[src/rtl/axi_lite_to_mm_if.sv]
// AXI4-Lite slave-side bundle between the PS GP master and axi_lite_to_mm.
interface axi_lite_to_mm_if #(
    parameter int ADDR_WIDTH = 8,
    parameter int DATA_WIDTH = 32
);
    logic [ADDR_WIDTH-1:0]   awaddr;
    logic                    awvalid;
    logic                    awready;
    logic [DATA_WIDTH-1:0]   wdata;
    logic [DATA_WIDTH/8-1:0] wstrb;
    logic                    wvalid;
    logic                    wready;
    logic [1:0]              bresp;
    logic                    bvalid;
    logic                    bready;
    logic [ADDR_WIDTH-1:0]   araddr;
    logic                    arvalid;
    logic                    arready;
    logic [DATA_WIDTH-1:0]   rdata;
    logic [1:0]              rresp;
    logic                    rvalid;
    logic                    rready;

    modport slave (
        input  awaddr, awvalid, wdata, wstrb, wvalid, bready, araddr, arvalid, rready,
        output awready, wready, bresp, bvalid, arready, rdata, rresp, rvalid
    );

    modport master (
        output awaddr, awvalid, wdata, wstrb, wvalid, bready, araddr, arvalid, rready,
        input  awready, wready, bresp, bvalid, arready, rdata, rresp, rvalid
    );
endinterface

[src/rtl/axi_lite_to_mm.sv]
// AXI4-Lite slave to single-cycle MM strobe bridge for the PL register file.
// Optional macro AXI_LITE_ADDR_CHECK_EN: word index >= NUM_REGS answers SLVERR with no strobe.
//
// state  | meaning
// W_IDLE | collecting AW and W (either order), readies follow the held flags
// W_EXEC | one-cycle wr_en pulse
// W_RESP | bvalid held until bready
// R_IDLE | arready high, waiting for AR
// R_EXEC | one-cycle rd_en pulse, rd_din registered into rdata
// R_DATA | rvalid held until rready
module axi_lite_to_mm #(
    parameter int ADDR_WIDTH = 8,
    parameter int DATA_WIDTH = 32,
    parameter int NUM_REGS   = 3
) (
    input  logic                    aclk,
    input  logic                    areset,
    axi_lite_to_mm_if.slave         s_axi,
    output logic [ADDR_WIDTH-1:0]   wr_addr,
    output logic [DATA_WIDTH-1:0]   wr_dout,
    output logic [DATA_WIDTH/8-1:0] wr_be,
    output logic                    wr_en,
    output logic [ADDR_WIDTH-1:0]   rd_addr,
    output logic                    rd_en,
    input  logic [DATA_WIDTH-1:0]   rd_din
);

    localparam logic [1:0] RESP_OKAY   = 2'b00;
    localparam logic [1:0] RESP_SLVERR = 2'b10;

`ifdef AXI_LITE_ADDR_CHECK_EN
    localparam bit ADDR_CHECK = 1'b1;
`else
    localparam bit ADDR_CHECK = 1'b0;
`endif

    typedef enum logic [1:0] {W_IDLE, W_EXEC, W_RESP} w_state_t;
    typedef enum logic [1:0] {R_IDLE, R_EXEC, R_DATA} r_state_t;

    w_state_t w_state;
    r_state_t r_state;

    logic aw_held;
    logic w_held;
    logic w_err;
    logic r_err;
    logic aw_fire;
    logic w_fire;
    logic ar_fire;
    logic aw_err;
    logic ar_err;
    logic [ADDR_WIDTH-3:0] aw_word;

    assign aw_fire = s_axi.awvalid && s_axi.awready;
    assign w_fire  = s_axi.wvalid && s_axi.wready;
    assign ar_fire = s_axi.arvalid && s_axi.arready;

    // AW may land in the same cycle the write launches, so decode the live address then.
    assign aw_word = aw_fire ? s_axi.awaddr[ADDR_WIDTH-1:2] : wr_addr[ADDR_WIDTH-1:2];
    assign aw_err  = ADDR_CHECK && (32'(aw_word) >= 32'(NUM_REGS));
    assign ar_err  = ADDR_CHECK && (32'(s_axi.araddr[ADDR_WIDTH-1:2]) >= 32'(NUM_REGS));

    always_ff @(posedge aclk) begin
        if (areset) begin
            w_state       <= W_IDLE;
            aw_held       <= 1'b0;
            w_held        <= 1'b0;
            w_err         <= 1'b0;
            wr_addr       <= '0;
            wr_dout       <= '0;
            wr_be         <= '0;
            wr_en         <= 1'b0;
            s_axi.awready <= 1'b0;
            s_axi.wready  <= 1'b0;
            s_axi.bvalid  <= 1'b0;
            s_axi.bresp   <= RESP_OKAY;
        end else begin
            case (w_state)
                W_IDLE: begin
                    if (aw_fire) begin
                        wr_addr <= s_axi.awaddr;
                        aw_held <= 1'b1;
                    end
                    if (w_fire) begin
                        wr_dout <= s_axi.wdata;
                        wr_be   <= s_axi.wstrb;
                        w_held  <= 1'b1;
                    end
                    if ((aw_held || aw_fire) && (w_held || w_fire)) begin
                        w_state       <= W_EXEC;
                        wr_en         <= !aw_err;
                        w_err         <= aw_err;
                        s_axi.awready <= 1'b0;
                        s_axi.wready  <= 1'b0;
                    end else begin
                        s_axi.awready <= !(aw_held || aw_fire);
                        s_axi.wready  <= !(w_held || w_fire);
                    end
                end
                W_EXEC: begin
                    wr_en        <= 1'b0;
                    s_axi.bvalid <= 1'b1;
                    s_axi.bresp  <= w_err ? RESP_SLVERR : RESP_OKAY;
                    w_state      <= W_RESP;
                end
                W_RESP: begin
                    if (s_axi.bready) begin
                        s_axi.bvalid  <= 1'b0;
                        s_axi.bresp   <= RESP_OKAY;
                        aw_held       <= 1'b0;
                        w_held        <= 1'b0;
                        s_axi.awready <= 1'b1;
                        s_axi.wready  <= 1'b1;
                        w_state       <= W_IDLE;
                    end
                end
                default: w_state <= W_IDLE;
            endcase
        end
    end

    always_ff @(posedge aclk) begin
        if (areset) begin
            r_state       <= R_IDLE;
            r_err         <= 1'b0;
            rd_addr       <= '0;
            rd_en         <= 1'b0;
            s_axi.arready <= 1'b0;
            s_axi.rvalid  <= 1'b0;
            s_axi.rdata   <= '0;
            s_axi.rresp   <= RESP_OKAY;
        end else begin
            case (r_state)
                R_IDLE: begin
                    if (ar_fire) begin
                        rd_addr       <= s_axi.araddr;
                        rd_en         <= !ar_err;
                        r_err         <= ar_err;
                        s_axi.arready <= 1'b0;
                        r_state       <= R_EXEC;
                    end else begin
                        s_axi.arready <= 1'b1;
                    end
                end
                R_EXEC: begin
                    // rd_din is sampled before any same-cycle write lands, giving pre-write data.
                    rd_en        <= 1'b0;
                    s_axi.rdata  <= r_err ? '0 : rd_din;
                    s_axi.rresp  <= r_err ? RESP_SLVERR : RESP_OKAY;
                    s_axi.rvalid <= 1'b1;
                    r_state      <= R_DATA;
                end
                R_DATA: begin
                    if (s_axi.rready) begin
                        s_axi.rvalid  <= 1'b0;
                        s_axi.arready <= 1'b1;
                        r_state       <= R_IDLE;
                    end
                end
                default: r_state <= R_IDLE;
            endcase
        end
    end

endmodule

[src/flat_wrapper.sv]
// flat-port wrapper written by rule: the top's interface ports become plain ports
module axi_lite_to_mm_flat 
#(
    parameter int ADDR_WIDTH = 8,
    parameter int DATA_WIDTH = 32,
    parameter int NUM_REGS   = 3
)
  (aclk, areset, wr_addr, wr_dout, wr_be, wr_en, rd_addr, rd_en, rd_din, s_axi_awaddr, s_axi_awvalid, s_axi_wdata, s_axi_wstrb, s_axi_wvalid, s_axi_bready, s_axi_araddr, s_axi_arvalid, s_axi_rready, s_axi_awready, s_axi_wready, s_axi_bresp, s_axi_bvalid, s_axi_arready, s_axi_rdata, s_axi_rresp, s_axi_rvalid);
  axi_lite_to_mm_if #(.ADDR_WIDTH(ADDR_WIDTH), .DATA_WIDTH(DATA_WIDTH)) s_axi_i ();
  input  logic aclk;
  input  logic areset;
  output logic [ADDR_WIDTH-1:0] wr_addr;
  output logic [DATA_WIDTH-1:0] wr_dout;
  output logic [DATA_WIDTH/8-1:0] wr_be;
  output logic wr_en;
  output logic [ADDR_WIDTH-1:0] rd_addr;
  output logic rd_en;
  input  logic [DATA_WIDTH-1:0] rd_din;
  input wire logic [$bits(s_axi_i.awaddr)-1:0] s_axi_awaddr;
  input wire logic [$bits(s_axi_i.awvalid)-1:0] s_axi_awvalid;
  input wire logic [$bits(s_axi_i.wdata)-1:0] s_axi_wdata;
  input wire logic [$bits(s_axi_i.wstrb)-1:0] s_axi_wstrb;
  input wire logic [$bits(s_axi_i.wvalid)-1:0] s_axi_wvalid;
  input wire logic [$bits(s_axi_i.bready)-1:0] s_axi_bready;
  input wire logic [$bits(s_axi_i.araddr)-1:0] s_axi_araddr;
  input wire logic [$bits(s_axi_i.arvalid)-1:0] s_axi_arvalid;
  input wire logic [$bits(s_axi_i.rready)-1:0] s_axi_rready;
  output wire logic [$bits(s_axi_i.awready)-1:0] s_axi_awready;
  output wire logic [$bits(s_axi_i.wready)-1:0] s_axi_wready;
  output wire logic [$bits(s_axi_i.bresp)-1:0] s_axi_bresp;
  output wire logic [$bits(s_axi_i.bvalid)-1:0] s_axi_bvalid;
  output wire logic [$bits(s_axi_i.arready)-1:0] s_axi_arready;
  output wire logic [$bits(s_axi_i.rdata)-1:0] s_axi_rdata;
  output wire logic [$bits(s_axi_i.rresp)-1:0] s_axi_rresp;
  output wire logic [$bits(s_axi_i.rvalid)-1:0] s_axi_rvalid;
  assign s_axi_i.awaddr = s_axi_awaddr;
  assign s_axi_i.awvalid = s_axi_awvalid;
  assign s_axi_i.wdata = s_axi_wdata;
  assign s_axi_i.wstrb = s_axi_wstrb;
  assign s_axi_i.wvalid = s_axi_wvalid;
  assign s_axi_i.bready = s_axi_bready;
  assign s_axi_i.araddr = s_axi_araddr;
  assign s_axi_i.arvalid = s_axi_arvalid;
  assign s_axi_i.rready = s_axi_rready;
  assign s_axi_awready = s_axi_i.awready;
  assign s_axi_wready = s_axi_i.wready;
  assign s_axi_bresp = s_axi_i.bresp;
  assign s_axi_bvalid = s_axi_i.bvalid;
  assign s_axi_arready = s_axi_i.arready;
  assign s_axi_rdata = s_axi_i.rdata;
  assign s_axi_rresp = s_axi_i.rresp;
  assign s_axi_rvalid = s_axi_i.rvalid;
  axi_lite_to_mm #(.ADDR_WIDTH(ADDR_WIDTH), .DATA_WIDTH(DATA_WIDTH), .NUM_REGS(NUM_REGS)) u_core (.aclk(aclk), .areset(areset), .s_axi(s_axi_i), .wr_addr(wr_addr), .wr_dout(wr_dout), .wr_be(wr_be), .wr_en(wr_en), .rd_addr(rd_addr), .rd_en(rd_en), .rd_din(rd_din));
endmodule
[config.mk]
export PLATFORM = asap7
export DESIGN_NAME = axi_lite_to_mm_flat
export DESIGN_NICKNAME = d
export VERILOG_FILES = /design/src/rtl/axi_lite_to_mm_if.sv /design/src/rtl/axi_lite_to_mm.sv /design/src/flat_wrapper.sv
export SDC_FILE = /design/constraint.sdc
export NUM_CORES = 1
export LEC_CHECK = 0
export BUFFER_PORTS_ARGS = -buffer_cell BUFx2_ASAP7_75t_R
export CAP_MARGIN = 25
export CORE_UTILIZATION = 50
export CORNER = TC
export DETAILED_ROUTE_END_ITERATION = 10
export GPL_ROUTABILITY_DRIVEN = 0
export GPL_TIMING_DRIVEN = 0
export PLACE_DENSITY = 0.82
export SLEW_MARGIN = 40
export SYNTH_ARGS = -nofsm -noshare
export SYNTH_HDL_FRONTEND = slang
export SYNTH_SLANG_ARGS = --single-unit
[constraint.sdc]
# times in ps, capacitances in fF
create_clock -name aclk -period 520 [get_ports aclk]
set_clock_uncertainty 15 [all_clocks]
set_input_delay 26 -clock aclk [delete_from_list [all_inputs] [get_ports aclk]]
set_output_delay 26 -clock aclk [all_outputs]
set_load 3 [all_outputs]
Word level (Yosys, flattened, before mapping)
Index checks and enable logic that the tools add are counted.
Widths: inputs -> output; s select.
- memory bits (read-only): 0
- register bits after elaboration: 99
- memories: 0
- memory bits (writable): 0
- bits in latches: 0
- input bits: 91
- $mul: 0
- bitwise logic cells: 0
- reductions and logical operators: 29
- divide/modulo/power cells: 0
- muxes and demuxes: 27
- order comparisons: 0
- shifts and indexed selects: 0
- eq/ne operators: 10
- add/subtract/negate cells: 0
- operators by type and width (operator ; count):
    $reduce_and 2->1 ; 11
    $pmux 1 s2 ; 9
    $pmux 2 s3 ; 2
    $reduce_bool 2->1 ; 6
    $mux 1 ; 11
    $mux 2 ; 4
    $ne 2x1->1 const B ; 4
    $reduce_and 3->1 ; 2
    $eq 2x1->1 const B ; 2
    $eq 2x2->1 const B ; 2
    $logic_and 1x1->1 ; 4
    $logic_not 2->1 ; 2
    $ne 2x2->1 const B ; 2
    $pmux 2 s2 ; 1
    $logic_not 1->1 ; 2
    $logic_or 1x1->1 ; 2

Longest topological paths before layout
Gate-level depths: netlist of the first run.
- depth in word-level cells: 5
- gate-level depth with buffers: 6
- gate-level depth less buffers: 3

Worst setup path before layout of the first run
Ideal clock, no wire load.
- kind: flip-flop to flip-flop
- from: register u_core.w_state[1]
- to: register u_core.wr_dout[14]
- required time: 484.8 ps
- arrival: 189.0 ps
- period minus slack after synthesis: 224.1 ps
- stages on the path, launching flop included: 7
- slack: 295.9 ps
- setup time: 20.2 ps
- cells stage by stage: DFFHQNx1 -> BUFx6f -> AND2x4 -> AND3x1 -> BUFx6f -> BUFx6f -> OA211x2
- word-level cells in the longest chain between the ends: 2
- ends and longest elaborated chain (element ; RTL line ; text):
    start: declaration ; axi_lite_to_mm.sv:40 ; w_state_t w_state;
    start signal: assignment ; axi_lite_to_mm.sv:65 ; w_state <= W_IDLE;
    start signal: assignment ; axi_lite_to_mm.sv:90 ; w_state <= W_EXEC;
    start signal: assignment ; axi_lite_to_mm.sv:104 ; w_state <= W_RESP;
    $logic_not 2->1 ; axi_lite_to_mm.sv:78 ; case (w_state)
    $reduce_and 2->1 (no line) ; -- ;
    end signal: assignment ; axi_lite_to_mm.sv:85 ; wr_dout <= s_axi.wdata;
    end: declaration ; axi_lite_to_mm.sv:20 ; output logic [DATA_WIDTH-1:0] wr_dout,
Every way passes these cells.
A chain may end at the register's enable or synchronous reset.

Final worst setup path of the first run
- from: register u_core.s_axi.arready (netlist name)
- to: output port s_axi_arready
- RTL lines (element ; RTL line ; text):
    end: declaration ; flat_wrapper.sv:32 ; output wire logic [$bits(s_axi_i.arready)-1:0] s_axi_arready;
No word-level cell between the ends.

==> results of run 1 <==
[cell families (layout without fill, tap and decap cells)]
logic type	Yosys count	after routing	share of synthesized area
buffers and inverters	155	444	0.148
AND/OR/NAND/NOR	101	101	0.165
AO/OA/AOI/OAI	102	102	0.214
other	1	4	0.000731
flip-flops	97	97	0.473
[registers in the layout, indices dropped and copies added (netlist names)]
name and flops:
u_core.wr_be 4, u_core.s_axi.rvalid 1, u_core.r_state 2, u_core.s_axi.arready 1, u_core.rd_en 1, u_core.s_axi.rdata 32, u_core.s_axi.awready 1, u_core.aw_held 1
u_core.wr_en 1, u_core.wr_addr 8, u_core.wr_dout 32, u_core.s_axi.bvalid 1, u_core.w_state 2, u_core.s_axi.wready 1, u_core.w_held 1, u_core.rd_addr 8
[layer usage]
layer	vias up	part of all wire	global-route usage
M1	2141	-	-
M2	2802	0.35	0.245
M3	480	0.45	0.212
M4	100	0.15	0.0479
M5	2	0.050	0.0393
M6	0	0	0
M7	-	0	0
[synthesized netlist by cell type, drive strengths merged]
master / number
OR4: 45
OA21: 4
AOI211: 10
TIELO: 1
OR3: 35
AND2: 2
AO21: 4
AND5: 9
BUF: 44
OA211: 78
INV: 111
AO211: 1
AOI221: 2
NAND2: 4
DFFHQN: 97
AOI21: 1
AND3: 4
OA31: 2
AND4: 1
NOR2: 1
[cell type report]
cell class / instances / share of cell area
Sequential cell: 97 / 0.335
Multi-Input combinational cell: 203 / 0.269
Timing Repair Buffer: 274 / 0.237
Inverter: 111 / 0.0579
Buffer: 44 / 0.0468
Tap cell: 80 / 0.0277
Clock buffer: 13 / 0.0223
Clock inverter: 2 / 0.00207
Tie cell: 4 / 0.00207
[worst max-delay path: cells and delay by family (launching register included)]
kind                   cells  cell delay [ps]
buffers and inverters      2               73
DFF                        1               61
[stage by stage]
step / hold slack (ps) / instances / total power (uW)
after floorplan: 23.8 / 459 / 340
after global placement: 35.9 / 719 / 377
after detailed placement: 35.6 / 719 / 379
after CTS: 0.583 / 827 / 527
after global routing: 2.05 / 828 / 541
final: 1.79 / 828 / 527
[report_power, final]
part | total [uW] | switching (uW) | internal [uW] | leakage [uW]
logic | 131 | 66.2 | 64.3 | 0.0544
registers | 251 | 6.30 | 245 | 0.0217
clock network | 145 | 73.0 | 72.0 | 0.00275
total | 527 | 145 | 381 | 0.0788
[worst min-delay path by stage]
stage	cells after the start	endpoint	slack (ps)	from
finish	4	u_core.s_axi.awready	2	s_axi_awvalid
global route	4	u_core.s_axi.awready	2	s_axi_awvalid
CTS	4	u_core.s_axi.awready	0.6	s_axi_awvalid
detailed placement	2	u_core.rd_addr[7]	36	areset
global placement	2	u_core.rd_addr[7]	36	areset
floorplan	2	u_core.w_state[1]	24	s_axi_bready
[timing repair]
item                      in CTS  in global routing
resized for setup              0                  0
hold endpoints to repair      93                  1
hold buffers                  93                  1
setup buffers                  0                  0
==> metrics, run 1 <==
Final Cycle Share 0.462; Sink Count 97; Max Slew Vio Count 0; worst slack, placed 288 ps; Initial Util 0.508; drt first pass iters 2; Fmax 4.16 GHz; worst-margin pin slew 62.1 ps; outcome complete, no violations; # Max-Cap Violations 0; Yosys cell types 25; startpoint types register; First DRT Iteration DRCs 83; commonest non-fill, non-tap cell in the layout BUFx2; Final HPWL DP 1090 um; chip width 12.9 um; worst ir drop on vdd 3410 uV; M3 wire length 681 um; synthesized flop and latch total 97; Post-Synthesis Cells 456; CTS tree built; Area Overhead vs Synth 40.9%; Finish-stage setup viols 0; r2r startpoint u_core.r_state[0]; multi-input logic area 22.7 um2; first-pass GRT wire length 2440 um; Yosys warnings 1; antenna-violating nets left 0; worst path arrival time 199 ps; die height 12.9 um; wire length on M2 532 um; clock root cell BUFx4; total power per unit cell area 6250 nW/um2; Global Route Usage Sum 0.110; register area 28.3 um2; via/cell ratio 6.67; CTS clock-pin slew for the worst setup and hold paths 27 ps; core area 118 um2; wire per inst 1.83 um; post-synth top area share 0.473; worst setup path endpoint s_axi_arready; Final Core Density 0.716; most area-hungry cell type in the Yosys netlist DFFHQNx1; grt ovf 0; Worst Path Max Fanout 10; die area 167 um2; largest net degree at the start of global routing 16; H-tree depth 3; total CTS buffers 9; number of antenna diodes 0; fill cell count 520; Clock Latency Late Sink 64 ps; post-synthesis cell area 59.9 um2; M4 wire len 223 um; post-layout instance area 84.3 um2; total length of routed wires 1510 um; TNS Setup 0 ps; FF-to-FF path depth 5; Critical path origin u_core.s_axi.arready; Cell Area, Placed 75.4 um2; Seq/Total Area, Yosys 0.473; hold crit path type in2reg; synthesized area per cell 0.131 um2; Setup crit end kind output pin; number of global-route vias before repair 5,277; R2R Path End u_core.rd_addr[7]; Hold Vio Cnt, Final 0; commonest cells after routing, fill and taps aside BUFx2, INVx1, DFFHQNx1, OA211x2, OR4x1; share of layout cells above drive strength 1 0.566; Ports 186; Port Buffers 180; Max clock buf depth 2; # nets final 835; critical path class reg2out; Final min period 240 ps; top cells by area, synth DFFHQNx1, OA211x2, INVx1; Rows 40; Slew headroom 0.806; RSZ-0062 raised after global routing false; slowest stage cell, crit path DFFHQNx1; CP required 479 ps; Worst Slack Setup Final 280 ps; slowest stage delay, CP 61 ps; P_leak 0.0788 uW; Post-route DRC 0; DR vias 5,525; reg2reg setup slack 286 ps; worst-path cell chain INVx1 > BUFx2
Note: power is estimated with default switching activity, not from simulation.
==> run 2, diff against run 1 <==
- ABC_AREA: unset -> 1
- CORE_UTILIZATION: 50 -> 47
- PLACE_DENSITY: 0.82 -> 0.79
- clock period: 520 -> 215 ps (I/O delays scaled with it)
==> run 2 against run 1 <==
Effect of this change: largest cell class is now buffers; area after synthesis rose by 16%; register-to-register slack got worse by 290 ps; combinational power rose to 3.2 times the previous value.
==> metrics, run 2 <==
P_leak 0.104 uW (was 0.0788 uW); Final HPWL DP 1190 um (was 1090 um); drt first pass iters 3 (was 2); Global Route Usage Sum 0.106 (was 0.110); CTS tree built (unchanged); number of global-route vias before repair 5,889 (was 5,277); Area Overhead vs Synth 60.8% (was 40.9%); worst ir drop on vdd 4440 uV (was 3410 uV); grt ovf 0 (unchanged); number of antenna diodes 0 (unchanged); most area-hungry cell type in the Yosys netlist DFFHQNx1 (unchanged); startpoint types register (unchanged); Ports 186 (unchanged); CTS clock-pin slew for the worst setup and hold paths 28 ps (was 27 ps); Setup crit end kind register (was output pin); die height 14.2 um (was 12.9 um); CP required 260 ps (was 479 ps); wire per inst 1.87 um (was 1.83 um); Regs by FF count u_core.s_axi.rdata (32), u_core.wr_dout (32) (unchanged); synthesized area per cell 0.137 um2 (was 0.131 um2); worst path arrival time 259 ps (was 199 ps); Fmax 4.68 GHz; slowest stage cell, crit path DFFHQNx1 (unchanged); Port Buffers 180 (unchanged); Post-route DRC 0 (unchanged); outcome complete, no violations (unchanged); total length of routed wires 2050 um (was 1510 um); # Max-Cap Violations 0 (unchanged); total CTS buffers 9 (unchanged); Yosys warnings 1 (unchanged); commonest non-fill, non-tap cell in the layout BUFx2 (unchanged); Slew headroom 0.789 (was 0.806); Final Cycle Share 0.995; hold crit path type in2reg (unchanged); Seq/Total Area, Yosys 0.406 (was 0.473); die area 201 um2 (was 167 um2); core area 144 um2 (was 118 um2); Cell Area, Placed 86.6 um2 (was 75.4 um2); Rows 44 (was 40); first-pass GRT wire length 2710 um (was 2440 um); critical path class reg2reg (was reg2out); post-synthesis cell area 69.6 um2 (was 59.9 um2); largest net degree at the start of global routing 15 (was 16); # nets final 1,096 (was 835); Worst Path Max Fanout 10 (unchanged); DR vias 6,594 (was 5,525); Max clock buf depth 2 (unchanged); clock root cell BUFx4 (unchanged); synthesized flop and latch total 97 (unchanged); share of layout cells above drive strength 1 0.548 (was 0.566); via/cell ratio 6.01 (was 6.67); First DRT Iteration DRCs 113 (was 83); Max Slew Vio Count 0 (unchanged); chip width 14.2 um (was 12.9 um); Sink Count 97 (unchanged); H-tree depth 3 (unchanged); top cells by area, synth DFFHQNx1, NAND3x1, OAI21x1 (was DFFHQNx1, OA211x2, INVx1); most frequent cell after synthesis INVx1 (unchanged); worst-path cell chain BUFx3 > NAND2x2 > INVx5 > BUFx12f > NAND3x1 > AOI21x1 (was INVx1 > BUFx2); post-synth top area share 0.406 (was 0.473); post-layout instance area 112 um2 (was 84.3 um2); Finish-stage setup viols 0 (unchanged); Initial Util 0.485 (was 0.508); Final min period 214 ps; asr flop ratio synth 0 (unchanged); Hold Vio Cnt, Final 0 (unchanged); TNS Setup 0 ps (unchanged); commonest cells after routing, fill and taps aside BUFx2, INVx1, DFFHQNx1, OAI21x1, AOI21x1 (was BUFx2, INVx1, DFFHQNx1, OA211x2, OR4x1); slowest stage delay, CP 53 ps (was 61 ps); Synth top cells by count INVx1, DFFHQNx1, OAI21x1, AOI21x1, NAND3x1 (was INVx1, DFFHQNx1, OA211x2, OR4x1, OR3x1); Clock Latency Late Sink 65 ps (was 64 ps); Post-Synthesis Cells 509 (was 456); worst-margin pin slew 67.4 ps (was 62.1 ps); worst hold path depth 5 (was 4); antenna-violating nets left 0 (unchanged); total power per unit cell area 11,900 nW/um2 (was 6250 nW/um2); prevailing post-synth register cell DFFHQNx1 (unchanged); FF-to-FF path depth 6 (was 5); Yosys cell types 18 (was 25)
[run 2: changes by cell type in the layout (fill, tap and decap cells not counted), sizes merged, moves of 5 or more]
cell	delta
AOI211	+24
OR4	-45
NAND3	+48
OR3	-35
OA211	-78
NAND2	+13
BUF	+204
AOI21	+59
INV	-5
AND5	-9
NOR2	+38
OAI21	+61
[run 2: final timing paths]
| kind | startpoint | endpoint | slack (ps) |
|---|---|---|---|
| max reg2reg | u_core.w_state[1] | u_core.wr_dout[10] | 1 |
| min | areset | u_core.r_state[0] | 2 |
| max | u_core.w_state[1] | u_core.wr_dout[10] | 1 |
| min reg2reg | u_core.s_axi.rdata[27] | u_core.s_axi.rdata[27] | 43 |
[run 2: what timing repair did]
item	CTS	global route
pin swaps	2	3
hold buffers	163	119
gates cloned	0	3
setup buffers	9	8
resized for setup	13	24
endpoints found under the setup margin	80	76
endpoints found under the hold margin	97	97
[run 2: layer usage]
metal  wire (um)  global-route usage
M2           638               0.205
M3          1100               0.223
M4           207              0.0447
M5           103              0.0408
M6             0                   0
M7             0                   0
[run 2: area by class of cell]
| type | count | area [um2] |
|---|---|---|
| buffer | 39 | 4.88 |
| clock inverter | 1 | 0.0729 |
| tap | 88 | 2.57 |
| clock buffer | 14 | 1.68 |
| fill | 553 | 31.7 |
| multi-input combinational | 265 | 33.7 |
| timing repair buffer | 482 | 35.8 |
| sequential | 97 | 28.3 |
| tie | 4 | 0.175 |
| inverter | 107 | 4.83 |
[run 2: cells by family after synthesis]
family / count (synthesis) / synth area share
AOI/OAI and AO/OA: 156 / 0.289
buffers and inverters: 146 / 0.113
DFF: 97 / 0.406
other: 1 / 0.000628
and+or+nand+nor: 109 / 0.190
[run 2: through the flow]
step                power, uW  utilization  instances  setup WS (ps)  hold slack (ps)
finish                   1330        0.779       1097           1.12             1.74
global route             1360        0.779       1097          -4.01            -1.46
CTS                      1270        0.706        967          -2.11            -43.5
detailed placement        911        0.603        780          -22.4             22.7
global placement          907        0.603        780          -20.4             22.1
floorplan                 822            -        512          -6.63             1.55
[run 2: where the power goes]
group          switching (uW)  leakage [uW]  internal [uW]
registers                15.1        0.0215            579
clock network             176       0.00221            145
logic                     221        0.0806            192
total                     412         0.104            916
[run 2: critical path: cells and delay by family (launching register included)]
kind	cells	cell delay, ps
compound gates	1	14
buf+inv	3	77
flops	1	53
simple gates	2	43
==> run 3, diff against run 2 <==
- CORE_UTILIZATION: 47 -> 50
- CTS_CLUSTER_SIZE: unset -> 14
- PLACE_DENSITY: 0.79 -> 0.8
- clock period: 215 -> 237 ps (I/O delays scaled with it)
==> run 3 against run 2 <==
Effect of this change: worst hold slack is essentially flat; critical path depth shrank 1; setup slack gained 7.4 ps; combinational power shrank 14%; largest cell class unchanged.
==> metrics, run 3 (synthesis results as in run 2) <==
CTS clock-pin slew for the worst setup and hold paths 28 ps (about the same); Worst Path Buf+Inv 2 (was 3); die area 190 um2 (was 201 um2); H-tree depth 3 (unchanged); number of global-route vias before repair 5,918 (was 5,889); Sink Count 97 (unchanged); clock network fraction of total power 0.291 (was 0.242); First DRT Iteration DRCs 86 (was 113); Ports 186 (unchanged); worst ir drop on vdd 5900 uV (was 4440 uV); RSZ-0062 raised after global routing false; Global Route Usage Sum 0.110 (was 0.106); Clock Latency Late Sink 67 ps (was 65 ps); Final min period 228 ps (was 214 ps); critical path class reg2reg (unchanged); Sw Ratio 0.305 (was 0.310); slowest stage cell, crit path DFFHQNx1 (unchanged); drt first pass iters 5 (was 3); largest net degree at the start of global routing 17 (was 15); Seq pwr share 0.428 (was 0.447); antenna-violating nets left 0 (unchanged); multi-input logic area 33.5 um2 (was 33.7 um2); clock root cell BUFx4 (unchanged); worst hold start areset (unchanged); TNS Setup 0 ps (unchanged); Fmax 4.38 GHz (was 4.68 GHz); Worst path top cell family by delay buffers and inverters (unchanged); Final HPWL DP 1150 um (was 1190 um); Regs by FF count u_core.s_axi.rdata (32), u_core.wr_dout (32) (unchanged); Int Pwr 877 uW (was 916 uW); Final Cycle Share 0.964 (was 0.995); Hold Vio Cnt, Final 0 (unchanged); Post-route DRC 0 (unchanged); chip width 13.8 um (was 14.2 um); CTS tree built (unchanged); share of layout cells above drive strength 1 0.543 (was 0.548); worst-path cell chain BUFx2 > NAND2x2 > BUFx2 > NOR2x1 > AOI211x1 (was BUFx3 > NAND2x2 > INVx5 > BUFx12f > NAND3x1 > AOI21x1); crit-path most repeated cell BUFx2; Area Overhead vs Synth 58.3% (was 60.8%); Slew headroom 0.754 (was 0.789); P_leak 0.0983 uW (was 0.104 uW); # Max-Cap Violations 0 (unchanged); Finish-stage setup viols 0 (unchanged); Final Core Density 0.807 (was 0.779); commonest cells after routing, fill and taps aside BUFx2, INVx1, DFFHQNx1, OAI21x1, AOI21x1 (unchanged); switching pwr 384 uW (was 412 uW); FF-to-FF path depth 5 (was 6); wire per inst 1.92 um (was 1.87 um); worst path arrival time 265 ps (was 259 ps); Hold WS 1.73 ps (was 1.74 ps); fill cell count 493 (was 553); Setup crit end kind register (unchanged); Rows 43 (was 44); CP required 274 ps (was 260 ps); Max Slew Vio Count 0 (unchanged); hold crit path type in2reg (unchanged); number of antenna diodes 0 (unchanged); core area 137 um2 (was 144 um2); worst hold path depth 5 (unchanged); first-pass GRT wire length 2730 um (was 2710 um); Worst Path Max Fanout 10 (unchanged); reg2reg setup slack 9 ps (was 1 ps); Initial Util 0.510 (was 0.485); total power per unit cell area 11,400 nW/um2 (was 11,900 nW/um2); Max clock buf depth 2 (unchanged); DR vias 6,618 (was 6,594); Hold Crit Endpoint u_core.r_state[0] (unchanged); total CTS buffers 9 (unchanged); die height 13.8 um (was 14.2 um); startpoint types register (unchanged); Logic pwr share 0.281 (was 0.311); # nets final 1,095 (was 1,096); commonest non-fill, non-tap cell in the layout BUFx2 (unchanged); slowest stage delay, CP 52 ps (was 53 ps); outcome complete, no violations (unchanged); via/cell ratio 6.04 (was 6.01); grt ovf 0 (unchanged); total length of routed wires 2100 um (was 2050 um); register area 28.3 um2 (unchanged); Port Buffers 180 (unchanged); worst-margin pin slew 78.7 ps (was 67.4 ps); R2R Path End u_core.s_axi.rdata[11] (was u_core.wr_dout[10]); r2r startpoint u_core.r_state[1] (was u_core.w_state[1])
run 3: worst max-delay path by stage:
stage,from,endpoint,slack [ps],cells past startpoint
global route,u_core.r_state[1],u_core.s_axi.rdata[25],1,6
detailed placement,u_core.r_state[0],u_core.s_axi.rdata[25],-13,6
floorplan,u_core.r_state[0],u_core.s_axi.rdata[23],4,6
CTS,u_core.s_axi.wready,u_core.wr_dout[4],-4,5
global placement,u_core.r_state[0],u_core.s_axi.rdata[24],-11,6
finish,u_core.r_state[1],u_core.s_axi.rdata[11],9,5
run 3: layer usage:
| layer | GRT usage | up-vias | share of wire | wire length, um |
|---|---|---|---|---|
| M7 | 0 | - | 0 | 0 |
| M6 | 0 | 0 | 0 | 0 |
| M5 | 0.0478 | 0 | 0.051 | 108 |
| M4 | 0.0515 | 105 | 0.12 | 243 |
| M3 | 0.225 | 497 | 0.52 | 1100 |
| M2 | 0.217 | 3406 | 0.31 | 646 |
| M1 | - | 2610 | - | - |
run 3: tightest hold or removal path, delay by kind of cell:
family	cells	cell delay [ps]
buf+inv	4	67
simple gates	1	21
run 3: repair_timing:
| item | CTS | global route |
|---|---|---|
| hold buffers | 160 | 139 |
| pin swaps | 1 | 0 |
| resized for setup | 2 | 12 |
| endpoints found under the hold margin | 97 | 97 |
| cloned | 0 | 0 |
| endpoints found under the setup margin | 65 | 52 |
| setup buffers | 4 | 0 |
run 3: metrics by stage:
stage	worst slack, ps	cells	power [uW]	instance area, um2
after detailed placement	-13.5	778	816	85.4
final	8.55	1095	1260	110
after global placement	-11.4	778	814	85.4
after floorplan	4.46	512	737	69.8
after CTS	-3.62	958	1210	100
after global routing	1.42	1095	1290	110
run 3: power groups by stage:
stage               Combinational, uW  Sequential [uW]  Clock [uW]
floorplan                         179              559           0
global placement                  254              560           0
detailed placement                256              560           0
CTS                               303              539         366
global route                      368              541         381
finish                            354              540         367
run 3: final cells by class:
cell class | instances | area share
repair buffers | 483 | 0.320
multi-input cells | 265 | 0.304
flip-flops and latches | 97 | 0.257
inverters | 107 | 0.0432
plain buffers | 37 | 0.0291
well taps | 86 | 0.0227
clock buffers | 13 | 0.0200
clock inverters | 3 | 0.00238
tie cells | 4 | 0.00159
